**src/rtl/run_monitor.sv**
```systemverilog
// run_monitor: sequences the core reset, then counts run cycles and retired
// instructions until the first of halt (self-loop), deadlock (retire stall)
// or timeout ends the run. Results stay frozen until the next reset.
module run_monitor #(
    parameter int unsigned PC_WIDTH     = 32,
    parameter int unsigned CNT_WIDTH    = 32,
    parameter int unsigned RESET_CYCLES = 2,
    parameter int unsigned MAX_CYCLES   = 5000,
    parameter int unsigned STALL_LIMIT  = 64,
    parameter int unsigned HALT_REPEAT  = 3
) (
    input  logic                 clk,
    input  logic                 reset,
    input  logic                 retire_valid,
    input  logic [PC_WIDTH-1:0]  retire_pc,
    output logic                 core_reset,
    output logic                 running,
    output logic                 done,
    output logic [1:0]           status,
    output logic [CNT_WIDTH-1:0] cycle_count,
    output logic [CNT_WIDTH-1:0] retire_count,
    output logic [PC_WIDTH-1:0]  last_pc
);

    typedef enum logic [1:0] {
        ST_HOLD = 2'd0,
        ST_RUN  = 2'd1,
        ST_DONE = 2'd2
    } state_e;

    typedef enum logic [1:0] {
        STS_NONE     = 2'b00,
        STS_HALT     = 2'b01,
        STS_DEADLOCK = 2'b10,
        STS_TIMEOUT  = 2'b11
    } status_e;

    localparam logic [CNT_WIDTH-1:0] HOLD_LAST   = CNT_WIDTH'(RESET_CYCLES - 1);
    localparam logic [CNT_WIDTH-1:0] CYCLE_LAST  = CNT_WIDTH'(MAX_CYCLES - 1);
    localparam logic [CNT_WIDTH-1:0] STALL_LAST  = CNT_WIDTH'(STALL_LIMIT - 1);
    localparam logic [CNT_WIDTH-1:0] REPEAT_LAST = CNT_WIDTH'(HALT_REPEAT - 1);

    state_e                 state_q;
    status_e                status_q;
    logic                   core_reset_q;
    logic                   running_q;
    logic                   done_q;
    logic [CNT_WIDTH-1:0]   cycle_count_q;
    logic [CNT_WIDTH-1:0]   retire_count_q;
    logic [PC_WIDTH-1:0]    last_pc_q;
    logic [CNT_WIDTH-1:0]   hold_cnt_q;
    logic [CNT_WIDTH-1:0]   stall_cnt_q;
    logic [CNT_WIDTH-1:0]   repeat_cnt_q;
    logic                   have_retire_q;

    logic                   pc_match_d;
    logic                   halt_d;
    logic                   deadlock_d;
    logic                   timeout_d;
    logic                   finish_d;
    status_e                status_d;

    // Termination detection on current-cycle values, halt > deadlock > timeout
    always_comb begin
        pc_match_d = have_retire_q && (retire_pc == last_pc_q);
        halt_d     = retire_valid && pc_match_d && (repeat_cnt_q == REPEAT_LAST);
        deadlock_d = !retire_valid && (stall_cnt_q == STALL_LAST);
        timeout_d  = (cycle_count_q == CYCLE_LAST);
        finish_d   = halt_d || deadlock_d || timeout_d;
        status_d   = STS_NONE;
        if (halt_d) begin
            status_d = STS_HALT;
        end else if (deadlock_d) begin
            status_d = STS_DEADLOCK;
        end else if (timeout_d) begin
            status_d = STS_TIMEOUT;
        end
    end

    // Run-control FSM with all counters and registered outputs
    always_ff @(posedge clk) begin
        if (reset) begin
            state_q        <= ST_HOLD;
            status_q       <= STS_NONE;
            core_reset_q   <= 1'b1;
            running_q      <= 1'b0;
            done_q         <= 1'b0;
            cycle_count_q  <= '0;
            retire_count_q <= '0;
            last_pc_q      <= '0;
            hold_cnt_q     <= '0;
            stall_cnt_q    <= '0;
            repeat_cnt_q   <= '0;
            have_retire_q  <= 1'b0;
        end else begin
            case (state_q)
                ST_HOLD: begin
                    hold_cnt_q <= hold_cnt_q + 1'b1;
                    if (hold_cnt_q == HOLD_LAST) begin
                        state_q      <= ST_RUN;
                        core_reset_q <= 1'b0;
                        running_q    <= 1'b1;
                    end
                end
                ST_RUN: begin
                    cycle_count_q <= cycle_count_q + 1'b1;
                    if (retire_valid) begin
                        if (retire_count_q != '1) begin
                            retire_count_q <= retire_count_q + 1'b1;
                        end
                        last_pc_q     <= retire_pc;
                        have_retire_q <= 1'b1;
                        stall_cnt_q   <= '0;
                        if (pc_match_d) begin
                            repeat_cnt_q <= repeat_cnt_q + 1'b1;
                        end else begin
                            repeat_cnt_q <= CNT_WIDTH'(1);
                        end
                    end else begin
                        stall_cnt_q <= stall_cnt_q + 1'b1;
                    end
                    if (finish_d) begin
                        state_q   <= ST_DONE;
                        done_q    <= 1'b1;
                        running_q <= 1'b0;
                        status_q  <= status_d;
                    end
                end
                default: begin
                    // DONE: everything frozen until reset
                end
            endcase
        end
    end

    assign core_reset   = core_reset_q;
    assign running      = running_q;
    assign done         = done_q;
    assign status       = status_q;
    assign cycle_count  = cycle_count_q;
    assign retire_count = retire_count_q;
    assign last_pc      = last_pc_q;

endmodule

```
**config.mk**
```make
export PLATFORM = ihp-sg13g2
export DESIGN_NAME = run_monitor
export DESIGN_NICKNAME = d
export VERILOG_FILES = /design/src/rtl/run_monitor.sv
export SDC_FILE = /design/constraint.sdc
export NUM_CORES = 1
export LEC_CHECK = 0
export ABC_AREA = 0
export BUFFER_PORTS_ARGS = -buffer_cell sg13g2_buf_2
export CAP_MARGIN = 25
export CORE_ASPECT_RATIO = 1.75
export CORE_UTILIZATION = 58
export DETAILED_ROUTE_END_ITERATION = 10
export HOLD_SLACK_MARGIN = 0.06
export PLACE_DENSITY_LB_ADDON = 0.12
export SYNTH_ARGS = -nofsm -noshare
export SYNTH_HDL_FRONTEND = slang
export SYNTH_SLANG_ARGS = --single-unit
```
**constraint.sdc**
```tcl
create_clock -name clk -period 1.8 [get_ports clk]
set_input_delay 0.27 -clock clk [delete_from_list [all_inputs] [get_ports clk]]
set_output_delay 0.27 -clock clk [all_outputs]
set_load 0.1 [all_outputs]
```
=== After elaboration in Yosys (flattened, before gate mapping) ===
Index checks and enable logic that the tools add are counted.

* Flip-flop bits (word level): 200
* Output and inout port bits: 101
* Input port bits: 35
* Logic and storage cells: 51

* Mux-type cells: 11
* Reductions and logical operators: 14
* $add $sub $neg: 5
* Equality and inequality tests: 9

{| class="wikitable"
|+ Operators by type and width
! cell !! number
|-
| adder 32 x 1 -> 32 bit (second input constant) || 5
|-
| two-way mux 32 bit || 2
|-
| equality test 32 x 1 -> 1 bit (second input constant) || 1
|-
| equality test 32 x 13 -> 1 bit (second input constant) || 1
|-
| equality test 32 x 2 -> 1 bit (second input constant) || 1
|-
| equality test 32 bit || 1
|-
| equality test 32 x 6 -> 1 bit (second input constant) || 1
|-
| != test 32 bit (second input constant) || 1
|-
| two-way mux 2 bit || 5
|-
| AND reduction 2 bit || 3
|-
| AND reduction 3 bit || 2
|-
| logical AND 1 bit || 4
|-
| != test 2 bit (second input constant) || 2
|-
| case mux 2 bit (2 select lines) || 1
|-
| equality test 2 x 1 -> 1 bit (second input constant) || 1
|-
| zero test 2 bit || 1
|-
| logical OR 1 bit || 2
|-
| two-way mux 1 bit || 2
|-
| case mux 1 bit (2 select lines) || 1
|-
| nonzero test 2 bit || 1
|-
| zero test 1 bit || 1
|}

=== Longest topological paths before layout ===
Gate-level depths: netlist of the first run.

* Word-level depth: 8
* Mapped depth: 10

=== Worst setup path after synthesis of the first run ===
Ideal clock, no wire load.

* Path type: flip-flop to flip-flop
* Start: register state_q[0]
* End: register cycle_count_q[19] (netlist: cycle_count[19])
* Slack: -61 ps
* Data arrival time: 1737 ps
* Stages on the path, launching flop included: 11
* Required time: 1676 ps
* Library setup time: 124 ps
* Buffers on the path: 4
* Path through: dfrbpq_1 -> nor2b_2 -> buf_8 -> and4_1 -> buf_1 -> and4_1 -> buf_1 -> buf_2 -> nand3_1 -> xor2_1 -> nor2_1

* Word-level cells in the longest chain between the ends: 1

{| class="wikitable"
|+ RTL lines
! item !! RTL line !! source
|-
| start: declaration || 43 || <nowiki>state_e state_q;</nowiki>
|-
| start signal: assignment || 83 || <nowiki>state_q <= ST_HOLD;</nowiki>
|-
| start signal: assignment || 100 || <nowiki>state_q <= ST_RUN;</nowiki>
|-
| start signal: assignment || 123 || <nowiki>state_q <= ST_DONE;</nowiki>
|-
| equality test 2 x 1 -> 1 bit || 96 || <nowiki>case (state_q)</nowiki>
|-
| end signal: assignment || 106 || <nowiki>cycle_count_q <= cycle_count_q + 1'b1;</nowiki>
|-
| end: declaration || 48 || <nowiki>logic [CNT_WIDTH-1:0] cycle_count_q;</nowiki>
|}

Every way passes these cells.
A chain may end at the register's enable or synchronous reset.

=== Final worst setup path of the first run ===
* Start: input retire_pc[19]
* End: register repeat_cnt_q[6]

* Word-level cells in the longest chain between the ends: 3

{| class="wikitable"
|+ RTL lines
! item !! RTL line !! source
|-
| start: declaration || 15 || <nowiki>input logic [PC_WIDTH-1:0] retire_pc,</nowiki>
|-
| equality test 32 bit || 65 || <nowiki>pc_match_d = have_retire_q && (retire_pc == last_pc_q);</nowiki>
|-
| logical AND 1 bit || 65 ||
|-
| two-way mux 32 bit || 114 || <nowiki>if (pc_match_d) begin</nowiki>
|-
| end signal: assignment || 115 || <nowiki>repeat_cnt_q <= repeat_cnt_q + 1'b1;</nowiki>
|-
| end: declaration || 53 || <nowiki>logic [CNT_WIDTH-1:0] repeat_cnt_q;</nowiki>
|}

Every way passes these cells.

==> run_summary.xml, run 1 <==
<?xml version="1.0" encoding="UTF-8"?>
<metrics>
  <group name="run_status">
    <metric name="outcome" unit="">finished, violations left</metric>
    <metric name="violated_checks" unit="">max-fanout violations</metric>
  </group>
  <group name="yosys">
    <metric name="netlist.top_cell.by_area" unit="">sg13g2_dfrbpq_1</metric>
    <metric name="ys_seq_area_frac" unit="">0.514</metric>
    <metric name="synthesis.area" unit="mm2">0.0190</metric>
    <metric name="dominantRegCellSynth" unit="">sg13g2_dfrbpq_1</metric>
    <metric name="synth_cells" unit="">1153</metric>
    <metric name="synth.avg_cell_area" unit="um2">16.5</metric>
    <metric name="yosys_warnings" unit="">1</metric>
    <metric name="synthTopCellsByArea" unit="">sg13g2_dfrbpq_1 (51%), sg13g2_xor2_1 (7.2%), sg13g2_nor2_1 (6.7%)</metric>
    <metric name="yosys_register_bits" unit="">199</metric>
    <metric name="yosys.area.top_type_share" unit="">0.514</metric>
    <metric name="yosysUniqueCellTypes" unit="">32</metric>
  </group>
  <group name="global_routing">
    <metric name="largest_net_degree_at_the_start_of_global_routing" unit="">17</metric>
    <metric name="overflow" unit="">0</metric>
    <metric name="grt_pass1_wl" unit="um">56500</metric>
    <metric name="first_global_vias" unit="">8639</metric>
    <metric name="antenna_violations_before_repair" unit="">0</metric>
    <metric name="groute.usage.overall" unit="">0.102</metric>
  </group>
  <group name="worst_setup_path">
    <metric name="crit_path_max_fanout" unit="">8</metric>
    <metric name="critical_path.slowest_cell" unit="">sg13g2_dlygate4sd3_1</metric>
    <metric name="worstPathCellList" unit="">dlygate4sd3_1 -&gt; buf_2 -&gt; xnor2_1 -&gt; nand4_1 -&gt; or3_1 -&gt; nor4_1 -&gt; nor2_1 -&gt; buf_1 -&gt; nor2_1</metric>
    <metric name="worst-endpoint-required" unit="ns">2.04</metric>
    <metric name="critical_path_source_type" unit="">input pin</metric>
    <metric name="critPathMaxStageDelay" unit="ns">0.36</metric>
    <metric name="crit_path_frequent_cell" unit="">sg13g2_nor2_1</metric>
    <metric name="worstSetupEndpointType" unit="">flip-flop</metric>
    <metric name="cp_data_arrival_time" unit="ns">1.91</metric>
    <metric name="critical_path_class" unit="">in2reg</metric>
  </group>
  <group name="timing">
    <metric name="maxSlewViolCount" unit="">0</metric>
    <metric name="timing.final.crit_share" unit="">0.927</metric>
    <metric name="worst_pin_slew" unit="ns">0.404</metric>
    <metric name="worst_slew_margin_rel" unit="">0.839</metric>
    <metric name="pins_over_their_fanout_limit" unit="">1</metric>
    <metric name="min_period" unit="ns">1.67</metric>
    <metric name="fin_tns_setup" unit="ns">0</metric>
    <metric name="hold_fails_final_rpt" unit="">0</metric>
    <metric name="unrepaired_setup_endpoints_after_global_routing" unit="">false</metric>
    <metric name="finalHoldWorstSlack" unit="ns">0.0845</metric>
    <metric name="max_freq" unit="MHz">599</metric>
    <metric name="post_route_skew" unit="ns">0.00530</metric>
    <metric name="report.final.setup_viol" unit="">0</metric>
  </group>
  <group name="clocking">
    <metric name="post-cts-setup-buffer-count" unit="">0</metric>
    <metric name="htree_levels" unit="">5</metric>
    <metric name="worst_case_clock_buffer_depth" unit="">3</metric>
    <metric name="clock-sinks" unit="">199</metric>
    <metric name="clock_tree_from_tritoncts" unit="">done</metric>
    <metric name="clkSlewWorstSetupHoldPaths" unit="ns">0.03</metric>
    <metric name="cts_inserted_buffers" unit="">49</metric>
    <metric name="clk-insertion-delay-late" unit="ns">0.37</metric>
    <metric name="clockRootBuffer" unit="">sg13g2_buf_8</metric>
  </group>
  <group name="drt">
    <metric name="routed_wl" unit="um">35600</metric>
    <metric name="drcViolationCount" unit="">0</metric>
    <metric name="drt_first_iter_violations" unit="">614</metric>
    <metric name="antenna_left" unit="">0</metric>
    <metric name="detail_route.wl_per_cell" unit="um">23.1</metric>
    <metric name="firstDrtPassIters" unit="">4</metric>
    <metric name="vias" unit="">8731</metric>
    <metric name="drt-vias-per-instance" unit="">5.67</metric>
  </group>
  <group name="pwr">
    <metric name="vdd.ir_drop.worst" unit="uV">8920</metric>
    <metric name="leakagePower" unit="nW">668</metric>
    <metric name="power.density_cell_area" unit="mW/mm2">492</metric>
  </group>
  <group name="hold_path">
    <metric name="hold_class" unit="">in2reg</metric>
  </group>
  <group name="floorplan">
    <metric name="core.rowCount" unit="">62</metric>
    <metric name="boundaryPins" unit="">136</metric>
    <metric name="dieArea" unit="mm2">0.0471</metric>
    <metric name="initial_utilization" unit="">0.594</metric>
    <metric name="floorplan.tapcells" unit="">0</metric>
    <metric name="die-height" unit="um">274</metric>
    <metric name="floorplan_die_width" unit="um">172</metric>
    <metric name="placeableCoreArea" unit="mm2">0.0319</metric>
  </group>
  <group name="finish">
    <metric name="layout-area-overhead-vs-synth" unit="%">22.3</metric>
    <metric name="num_antenna_cells" unit="">0</metric>
    <metric name="layout-drive-gt1-share" unit="">0.126</metric>
    <metric name="design.final.nets" unit="">1571</metric>
  </group>
  <group name="place">
    <metric name="gp_congestion" unit="">0.594</metric>
    <metric name="detailedPlacementHpwl" unit="um">27900</metric>
    <metric name="numPortBuffers" unit="">135</metric>
  </group>
  <group name="flow_run">
    <metric name="max-cap-violations" unit="">0</metric>
  </group>
</metrics>
stage by stage:
step,total power [W],cell area (um2),util,setup WS (ns),instances
after floorplan,0.00718,20400,-,0.0414,1351
after global placement,0.00746,21600,0.675,0.0853,1480
after detailed placement,0.00747,21600,0.675,0.0685,1480
after CTS,0.0114,23200,0.725,0.123,1539
after global routing,0.0117,23200,0.726,0.0370,1541
final,0.0114,23200,0.726,0.131,1541
power by group:
group	internal [W]	switching (W)
Combinational	0.000286	0.000826
Clock	0.00265	0.00132
Sequential	0.00621	0.000114
area by class of cell:
cell class	count	area, um2
tie cells	199	1440
fillers	1474	8750
repair buffers	207	1790
clock buffers	49	1500
flip-flops and latches	199	9750
clock inverters	7	38.1
multi-input cells	848	8500
inverters	32	174
cell usage in the layout (no fill, tap or decap), drive strengths merged:
cell type | Yosys | routed
dfrbpq | 199 | 199
a21oi | 48 | 48
xor2 | 94 | 94
dlygate4sd3 | 0 | 5
and4 | 11 | 11
a21o | 2 | 2
and2 | 35 | 35
nand4 | 63 | 63
nor2b | 11 | 11
nand2b | 5 | 5
and3 | 9 | 9
nor4 | 55 | 55
a22oi | 1 | 1
or3 | 6 | 6
o21ai | 21 | 21
nand3b | 3 | 3
tiehi | 1 | 199
nor3 | 38 | 38
nand2 | 131 | 131
nor2 | 175 | 175
or2 | 8 | 8
nand3 | 54 | 54
a221oi | 4 | 4
or4 | 1 | 1
buf | 73 | 251
inv | 32 | 39
xnor2 | 73 | 73
worst max-delay path: cells and delay by family:
family,cells,cell delay [ns]
XOR/XNOR,1,0.15
buffers and inverters,3,0.62
AND/OR/NAND/NOR,5,0.88
synth_stat cells, drive strengths merged (9+ instances only):
cell type  instances
dfrbpq           199
nor3              38
nand3             54
nor2b             11
inv               32
and3               9
nor2             175
nand4             63
nand2            131
xnor2             73
and4              11
buf               73
and2              35
a21oi             48
o21ai             21
nor4              55
xor2              94
state kept, by name (all words and copies together) (netlist names), 2 cells and up:
| signal | cells |
|---|---|
| cycle_count | 32 |
| hold_cnt_q | 32 |
| last_pc | 32 |
| repeat_cnt_q | 32 |
| retire_count | 32 |
| stall_cnt_q | 32 |
| state_q | 2 |
| status | 2 |
logic make-up (layout without fill, tap and decap cells):
group,Yosys count,count (layout),synth area share
and+or+nand+nor,605,605,0.281
xor gates and xnor gates,167,167,0.128
other,1,199,0.000382
buffers and inverters,105,295,0.0388
DFF,199,199,0.514
AOI/OAI and AO/OA,76,76,0.0382
timing repair:
action | 4_1_cts | 5_1_grt
hold buffers | 3 | 2
resized for setup | 0 | 1
endpoints found under the setup margin | 0 | 1
hold endpoints to repair | 3 | 2
path summary, 6_finish.rpt:
check | from | endpoint | slack, ns | depth (start not counted)
worst max-delay path | retire_pc[19] | repeat_cnt_q[6] | 0.13 | 9
worst max register to register | repeat_cnt_q[22] | repeat_cnt_q[31] | 0.22 | 6
worst min-delay path | retire_pc[30] | last_pc[30] | 0.08 | 3
worst min register to register | retire_count[9] | retire_count[9] | 0.32 | 2
routing by layer:
layer   part of all wire  routed length [um]  GRT usage
Metal2              0.59               20900      0.281
Metal3              0.37               13200      0.133
Metal4             0.042                1510    0.00653
Metal5           0.00011                   4          0
(Power assumes the default switching activity.)
==> inputs of run 2 (changes only) <==
--- a/config.mk
+++ b/config.mk
@@ -13,6 +13,7 @@
 export DETAILED_ROUTE_END_ITERATION = 10
 export HOLD_SLACK_MARGIN = 0.06
 export PLACE_DENSITY_LB_ADDON = 0.12
+export SLEW_MARGIN = 20
 export SYNTH_ARGS = -nofsm -noshare
 export SYNTH_HDL_FRONTEND = slang
 export SYNTH_SLANG_ARGS = --single-unit
==> constraint.sdc (replaced) <==
create_clock -name clk -period 1.8 [get_ports clk]
set_input_delay 0.36 -clock clk [delete_from_list [all_inputs] [get_ports clk]]
set_output_delay 0.36 -clock clk [all_outputs]
set_load 0.1 [all_outputs]
==> run 2 against run 1 <==
The run still ends with max-fanout violations unresolved. Die area is the same. Clock-buffer cell count stayed put. Largest power group unchanged. Clock power hardly changed. Final area decreased by 0.22%. Clock skew increased by 0.0075 ns. Power hardly changed. Setup slack better by 0.0087 ns. Wire length is 0.85% lower.
==> run_summary.xml, run 2 (synthesis results as in run 1) <==
<?xml version="1.0" encoding="UTF-8"?>
<metrics>
  <group name="pwr">
    <metric name="power_switching_share" unit="">0.199</metric>
    <metric name="power.net_switching" unit="W">0.00227</metric>
    <metric name="clk_pwr_share" unit="">0.349</metric>
    <metric name="seqPwrFrac" unit="">0.554</metric>
    <metric name="power.combinational.fraction" unit="">0.097</metric>
    <metric name="power.density_cell_area" unit="mW/mm2">493</metric>
    <metric name="vdd.ir_drop.worst" unit="uV">5870</metric>
    <metric name="leakagePower" unit="nW">664</metric>
    <metric name="internal_power" unit="W">0.00915</metric>
  </group>
  <group name="drt">
    <metric name="drt_first_iter_violations" unit="">662</metric>
    <metric name="drcViolationCount" unit="">0</metric>
    <metric name="detail_route.wl_per_cell" unit="um">23.0</metric>
    <metric name="drt-vias-per-instance" unit="">5.67</metric>
    <metric name="antenna_left" unit="">0</metric>
    <metric name="firstDrtPassIters" unit="">5</metric>
    <metric name="routed_wl" unit="um">35300</metric>
    <metric name="vias" unit="">8728</metric>
  </group>
  <group name="run_status">
    <metric name="outcome" unit="">finished, violations left</metric>
    <metric name="violated_checks" unit="">max-fanout violations</metric>
  </group>
  <group name="floorplan">
    <metric name="initial_utilization" unit="">0.594</metric>
    <metric name="floorplan.tapcells" unit="">0</metric>
    <metric name="dieArea" unit="mm2">0.0471</metric>
    <metric name="die-height" unit="um">274</metric>
    <metric name="floorplan_die_width" unit="um">172</metric>
    <metric name="core.rowCount" unit="">62</metric>
    <metric name="placeableCoreArea" unit="mm2">0.0319</metric>
    <metric name="boundaryPins" unit="">136</metric>
  </group>
  <group name="timing">
    <metric name="fin_tns_setup" unit="ns">0</metric>
    <metric name="pins_over_their_fanout_limit" unit="">1</metric>
    <metric name="post_route_skew" unit="ns">0.0128</metric>
    <metric name="timing.final.crit_share" unit="">0.922</metric>
    <metric name="finalHoldWorstSlack" unit="ns">0.160</metric>
    <metric name="worst_slew_margin_rel" unit="">0.840</metric>
    <metric name="maxSlewViolCount" unit="">0</metric>
    <metric name="min_period" unit="ns">1.66</metric>
    <metric name="report.final.setup_viol" unit="">0</metric>
    <metric name="hold_fails_final_rpt" unit="">0</metric>
    <metric name="unrepaired_setup_endpoints_after_global_routing" unit="">false</metric>
    <metric name="max_freq" unit="MHz">602</metric>
    <metric name="worst_pin_slew" unit="ns">0.402</metric>
  </group>
  <group name="worst_setup_path">
    <metric name="crit_path_max_fanout" unit="">7</metric>
    <metric name="critical_path_source_type" unit="">flip-flop</metric>
    <metric name="worst-endpoint-required" unit="ns">2.05</metric>
    <metric name="reg2reg_slack" unit="ns">0.14</metric>
    <metric name="worstSetupEndpointType" unit="">flip-flop</metric>
    <metric name="reg2regPathDepth" unit="">8</metric>
    <metric name="ff_to_ff_end" unit="">stall_cnt_q[23]</metric>
    <metric name="critical_path_class" unit="">reg2reg</metric>
    <metric name="cp_data_arrival_time" unit="ns">1.91</metric>
    <metric name="start_of_the_worst_register_to_register_path" unit="">state_q[0]</metric>
  </group>
  <group name="global_routing">
    <metric name="largest_net_degree_at_the_start_of_global_routing" unit="">17</metric>
    <metric name="grt_pass1_wl" unit="um">56900</metric>
    <metric name="antenna_violations_before_repair" unit="">0</metric>
    <metric name="overflow" unit="">0</metric>
    <metric name="first_global_vias" unit="">8744</metric>
    <metric name="groute.usage.overall" unit="">0.102</metric>
  </group>
  <group name="finish">
    <metric name="design.final.nets" unit="">1568</metric>
    <metric name="post_layout_nonfiller_instances" unit="">1538</metric>
    <metric name="layout-area-overhead-vs-synth" unit="%">22.0</metric>
    <metric name="layout.cells.most_common_list" unit="">sg13g2_tiehi (199), sg13g2_dfrbpq_1 (198), sg13g2_nor2_1 (175)</metric>
    <metric name="layout_commonest_cell" unit="">sg13g2_tiehi</metric>
    <metric name="num_antenna_cells" unit="">0</metric>
    <metric name="layout-drive-gt1-share" unit="">0.129</metric>
  </group>
  <group name="place">
    <metric name="detailedPlacementHpwl" unit="um">27700</metric>
    <metric name="numPlacedInstances" unit="">1482</metric>
    <metric name="numPortBuffers" unit="">135</metric>
    <metric name="gp_congestion" unit="">0.586</metric>
  </group>
  <group name="hold_path">
    <metric name="hold-path-endpoint" unit="">last_pc[6]</metric>
    <metric name="hold_class" unit="">in2reg</metric>
    <metric name="min-delay-start" unit="">retire_pc[6]</metric>
    <metric name="hold-path-cell-count" unit="">3</metric>
  </group>
  <group name="clocking">
    <metric name="holdBufCountCts" unit="">0</metric>
    <metric name="worst_case_clock_buffer_depth" unit="">3</metric>
    <metric name="post-cts-setup-buffer-count" unit="">0</metric>
    <metric name="post_cts.resized_instances" unit="">0</metric>
    <metric name="clockRootBuffer" unit="">sg13g2_buf_8</metric>
    <metric name="htree_levels" unit="">5</metric>
    <metric name="cts_inserted_buffers" unit="">49</metric>
    <metric name="clock-sinks" unit="">199</metric>
    <metric name="clkSlewWorstSetupHoldPaths" unit="ns">0.03</metric>
    <metric name="clock_tree_from_tritoncts" unit="">done</metric>
    <metric name="clk-insertion-delay-late" unit="ns">0.38</metric>
  </group>
  <group name="flow_run">
    <metric name="max-cap-violations" unit="">0</metric>
  </group>
</metrics>
[run 2: cell count changes in the layout (fill, tap and decap cells not counted)]
cell and delta:
sg13g2_buf_1 -4, sg13g2_buf_2 +3, sg13g2_buf_4 +3, sg13g2_dlygate4sd3_1 -5, sg13g2_nor4_1 +1, sg13g2_nor4_2 -1
[run 2: how the worst max path moves through the flow]
stage / endpoint / depth (start not counted) / from / slack (ns)
floorplan: cycle_count[19] / 9 / cycle_count[0] / 0.04
global placement: repeat_cnt_q[23] / 9 / retire_pc[22] / 0.10
detailed placement: repeat_cnt_q[4] / 9 / retire_pc[22] / 0.03
CTS: stall_cnt_q[23] / 8 / state_q[0] / 0.18
global route: last_pc[31] / 8 / state_q[0] / 0.03
finish: stall_cnt_q[23] / 8 / state_q[0] / 0.14
[run 2: cell type report]
cell class | instances | area, um2
sequential | 199 | 9750
tie | 199 | 1440
multi-input combinational | 848 | 8490
clock inverter | 7 | 38.1
timing repair buffer | 204 | 1750
inverter | 32 | 174
clock buffer | 49 | 1500
fill | 1500 | 8800
[run 2: power by group through the flow]
stage	clock (W)	combinational, W	sequential (W)
floorplan	0	0.000455	0.00672
global placement	0	0.00109	0.00637
detailed placement	0	0.00110	0.00638
CTS	0.00403	0.00110	0.00632
global route	0.00421	0.00119	0.00633
finish	0.00399	0.00111	0.00632
[run 2: metrics by stage]
step                      instance area [um2]  utilization  setup WS (ns)  total power (W)
after floorplan                         20400            -         0.0414          0.00718
after global placement                  21600        0.676          0.100          0.00746
after detailed placement                21600        0.676         0.0281          0.00747
after CTS                               23200        0.725          0.179           0.0115
after global routing                    23200        0.725         0.0340           0.0117
final                                   23200        0.725          0.140           0.0114
[run 2: routing by layer]
metal	vias to the layer above	global-route usage	wire length (um)
Metal5	-	0	39
Metal4	2	0.00598	1660
Metal3	232	0.135	13200
Metal2	3881	0.281	20400
Metal1	4613	-	-
[run 2: critical path, cell delays in order, from the launching register on]
cell	delay, ns
sg13g2_dfrbpq_2	0.22
sg13g2_nor2b_2	0.22
sg13g2_nand4_1	0.14
sg13g2_buf_1	0.17
sg13g2_nor4_2	0.20
sg13g2_buf_1	0.20
sg13g2_nand4_1	0.19
sg13g2_xor2_1	0.14
sg13g2_nor2_1	0.07
==> inputs of run 3 (changes only) <==
--- a/config.mk
+++ b/config.mk
@@ -6,7 +6,7 @@
 export NUM_CORES = 1
 export LEC_CHECK = 0
 export ABC_AREA = 0
-export BUFFER_PORTS_ARGS = -buffer_cell sg13g2_buf_2
+export BUFFER_PORTS_ARGS = -buffer_cell sg13g2_buf_1
 export CAP_MARGIN = 25
 export CORE_ASPECT_RATIO = 1.75
 export CORE_UTILIZATION = 58
==> constraint.sdc (replaced) <==
create_clock -name clk -period 1.8 [get_ports clk]
set_input_delay 0.36 -clock clk [delete_from_list [all_inputs] [get_ports clk]]
set_output_delay 0.36 -clock clk [all_outputs]
set_load 0.01 [all_outputs]
==> run 3 against run 2 <==
The flow still finishes with violations (max-fanout violations). Global-route usage is 0.17 points lower. Wire length fell by 0.60%. Die area is the same. Setup slack worse by 0.0018 ns. Final area down 0.63%. Critical endpoint is now stall_cnt_q[25].
==> run_summary.xml, run 3 (synthesis results as in run 1) <==
<?xml version="1.0" encoding="UTF-8"?>
<metrics>
  <group name="finish">
    <metric name="design.final.nets" unit="">1576</metric>
    <metric name="num_antenna_cells" unit="">0</metric>
    <metric name="final_core_util" unit="">0.720</metric>
    <metric name="layout-area-overhead-vs-synth" unit="%">21.2</metric>
    <metric name="layout-drive-gt1-share" unit="">0.0420</metric>
    <metric name="layout.cells.most_common_list" unit="">sg13g2_buf_1 (204), sg13g2_dfrbpq_1 (199), sg13g2_tiehi (199)</metric>
    <metric name="layout_commonest_cell" unit="">sg13g2_buf_1</metric>
  </group>
  <group name="global_routing">
    <metric name="overflow" unit="">0</metric>
    <metric name="largest_net_degree_at_the_start_of_global_routing" unit="">17</metric>
    <metric name="grt_pass1_wl" unit="um">55800</metric>
    <metric name="first_global_vias" unit="">8654</metric>
    <metric name="groute.usage.overall" unit="">0.101</metric>
    <metric name="antenna_violations_before_repair" unit="">0</metric>
  </group>
  <group name="timing">
    <metric name="hold_fails_final_rpt" unit="">0</metric>
    <metric name="pins_over_their_fanout_limit" unit="">1</metric>
    <metric name="fin_tns_setup" unit="ns">0</metric>
    <metric name="post_route_skew" unit="ns">0.0155</metric>
    <metric name="max_freq" unit="MHz">602</metric>
    <metric name="worst_slew_margin_rel" unit="">0.852</metric>
    <metric name="worst_pin_slew" unit="ns">0.372</metric>
    <metric name="report.final.setup_viol" unit="">0</metric>
    <metric name="maxSlewViolCount" unit="">0</metric>
    <metric name="unrepaired_setup_endpoints_after_global_routing" unit="">false</metric>
    <metric name="min_period" unit="ns">1.66</metric>
    <metric name="timing.final.crit_share" unit="">0.923</metric>
  </group>
  <group name="drt">
    <metric name="drcViolationCount" unit="">0</metric>
    <metric name="drt-vias-per-instance" unit="">5.69</metric>
    <metric name="detail_route.wl_per_cell" unit="um">22.7</metric>
    <metric name="drt_first_iter_violations" unit="">467</metric>
    <metric name="routed_wl" unit="um">35100</metric>
    <metric name="vias" unit="">8791</metric>
    <metric name="firstDrtPassIters" unit="">5</metric>
    <metric name="antenna_left" unit="">0</metric>
  </group>
  <group name="worst_setup_path">
    <metric name="critical_path_class" unit="">reg2reg</metric>
    <metric name="critical_path.slowest_cell" unit="">sg13g2_nor2b_2</metric>
    <metric name="cp_data_arrival_time" unit="ns">1.91</metric>
    <metric name="crit_path_max_fanout" unit="">8</metric>
    <metric name="path_buf_inv" unit="">2</metric>
    <metric name="worst-endpoint-required" unit="ns">2.05</metric>
    <metric name="critPathMaxStageDelay" unit="ns">0.24</metric>
    <metric name="critical-path-top-delay-family" unit="">simple AND/OR/NAND/NOR gates</metric>
    <metric name="critical_path_source_type" unit="">flip-flop</metric>
    <metric name="worstSetupEndpointType" unit="">flip-flop</metric>
    <metric name="worstPathCellList" unit="">nor2b_2 -&gt; nand4_1 -&gt; buf_1 -&gt; nor4_2 -&gt; buf_1 -&gt; nand4_1 -&gt; xor2_1 -&gt; nor2_1</metric>
  </group>
  <group name="run_status">
    <metric name="violated_checks" unit="">max-fanout violations</metric>
    <metric name="outcome" unit="">finished, violations left</metric>
  </group>
  <group name="clocking">
    <metric name="clockRootBuffer" unit="">sg13g2_buf_8</metric>
    <metric name="htree_levels" unit="">5</metric>
    <metric name="clock-sinks" unit="">199</metric>
    <metric name="clk-insertion-delay-late" unit="ns">0.38</metric>
    <metric name="clock_tree_from_tritoncts" unit="">done</metric>
    <metric name="holdBufCountCts" unit="">0</metric>
    <metric name="post-cts-setup-buffer-count" unit="">0</metric>
    <metric name="clkSlewWorstSetupHoldPaths" unit="ns">0.03</metric>
    <metric name="cts_inserted_buffers" unit="">49</metric>
    <metric name="worst_case_clock_buffer_depth" unit="">3</metric>
  </group>
  <group name="floorplan">
    <metric name="initial_utilization" unit="">0.594</metric>
    <metric name="core.rowCount" unit="">62</metric>
    <metric name="placeableCoreArea" unit="mm2">0.0319</metric>
    <metric name="boundaryPins" unit="">136</metric>
    <metric name="floorplan_die_width" unit="um">172</metric>
    <metric name="floorplan.tapcells" unit="">0</metric>
    <metric name="die-height" unit="um">274</metric>
    <metric name="dieArea" unit="mm2">0.0471</metric>
  </group>
  <group name="pwr">
    <metric name="power.density_cell_area" unit="mW/mm2">478</metric>
    <metric name="vdd.ir_drop.worst" unit="uV">6600</metric>
    <metric name="leakagePower" unit="nW">667</metric>
  </group>
  <group name="place">
    <metric name="detailedPlacementHpwl" unit="um">27800</metric>
    <metric name="numPortBuffers" unit="">135</metric>
    <metric name="gp_congestion" unit="">0.555</metric>
  </group>
  <group name="flow_run">
    <metric name="max-cap-violations" unit="">0</metric>
  </group>
  <group name="hold_path">
    <metric name="hold_class" unit="">in2reg</metric>
  </group>
</metrics>
## run 3: path summary, 6_finish.rpt
| check | slack [ns] | from | end | depth (start not counted) |
|---|---|---|---|---|
| worst max-delay path | 0.14 | state_q[0] | stall_cnt_q[25] | 8 |
| worst min-delay path | 0.18 | retire_pc[3] | last_pc[3] | 3 |
| worst max register to register | 0.14 | state_q[0] | stall_cnt_q[25] | 8 |
| worst min register to register | 0.31 | core_reset | core_reset | 2 |
## run 3: what timing repair did
item | CTS | global route
endpoints found under the setup margin | 0 | 1
hold endpoints to repair | 0 | 0
resized for setup | 0 | 1
## run 3: per-layer routing
metal	wire length, um	GRT usage	vias to the layer above	share of wire
Metal5	0	0	-	0
Metal3	13200	0.132	248	0.37
Metal1	-	-	4644	-
Metal2	20200	0.278	3899	0.58
Metal4	1750	0.00488	0	0.050
## run 3: worst min-delay path, delay by kind of cell
family / cells / cell delay [ns]
buf+inv: 1 / 0.07
compound gates: 1 / 0.05
simple gates: 1 / 0.04
## run 3: report_power, final
group	switching, W	total, W	internal [W]
Sequential	0.000111	0.00632	0.00621
Clock	0.00131	0.00396	0.00265
Combinational	0.000461	0.000722	0.000260
Total	0.00188	0.0110	0.00912
## run 3: layout make-up
type                            instances  area [um2]
Clock buffer                           49        1500
Clock inverter                          7        38.1
Fill cell                            1506        8940
Inverter                               32         174
Multi-Input combinational cell        848        8500
Sequential cell                       199        9750
Tie cell                              199        1440
Timing Repair Buffer                  212        1600
## run 3: through the flow
step	hold WS, ns	total power (W)	cells	worst slack, ns	area [um2]
floorplan	0.279	0.00681	1351	0.273	20400
global placement	0.297	0.00707	1490	0.0228	21500
detailed placement	0.300	0.00709	1490	0.0142	21500
CTS	0.151	0.0111	1546	0.153	23000
global route	0.131	0.0113	1546	0.0188	23000
finish	0.179	0.0110	1546	0.138	23000
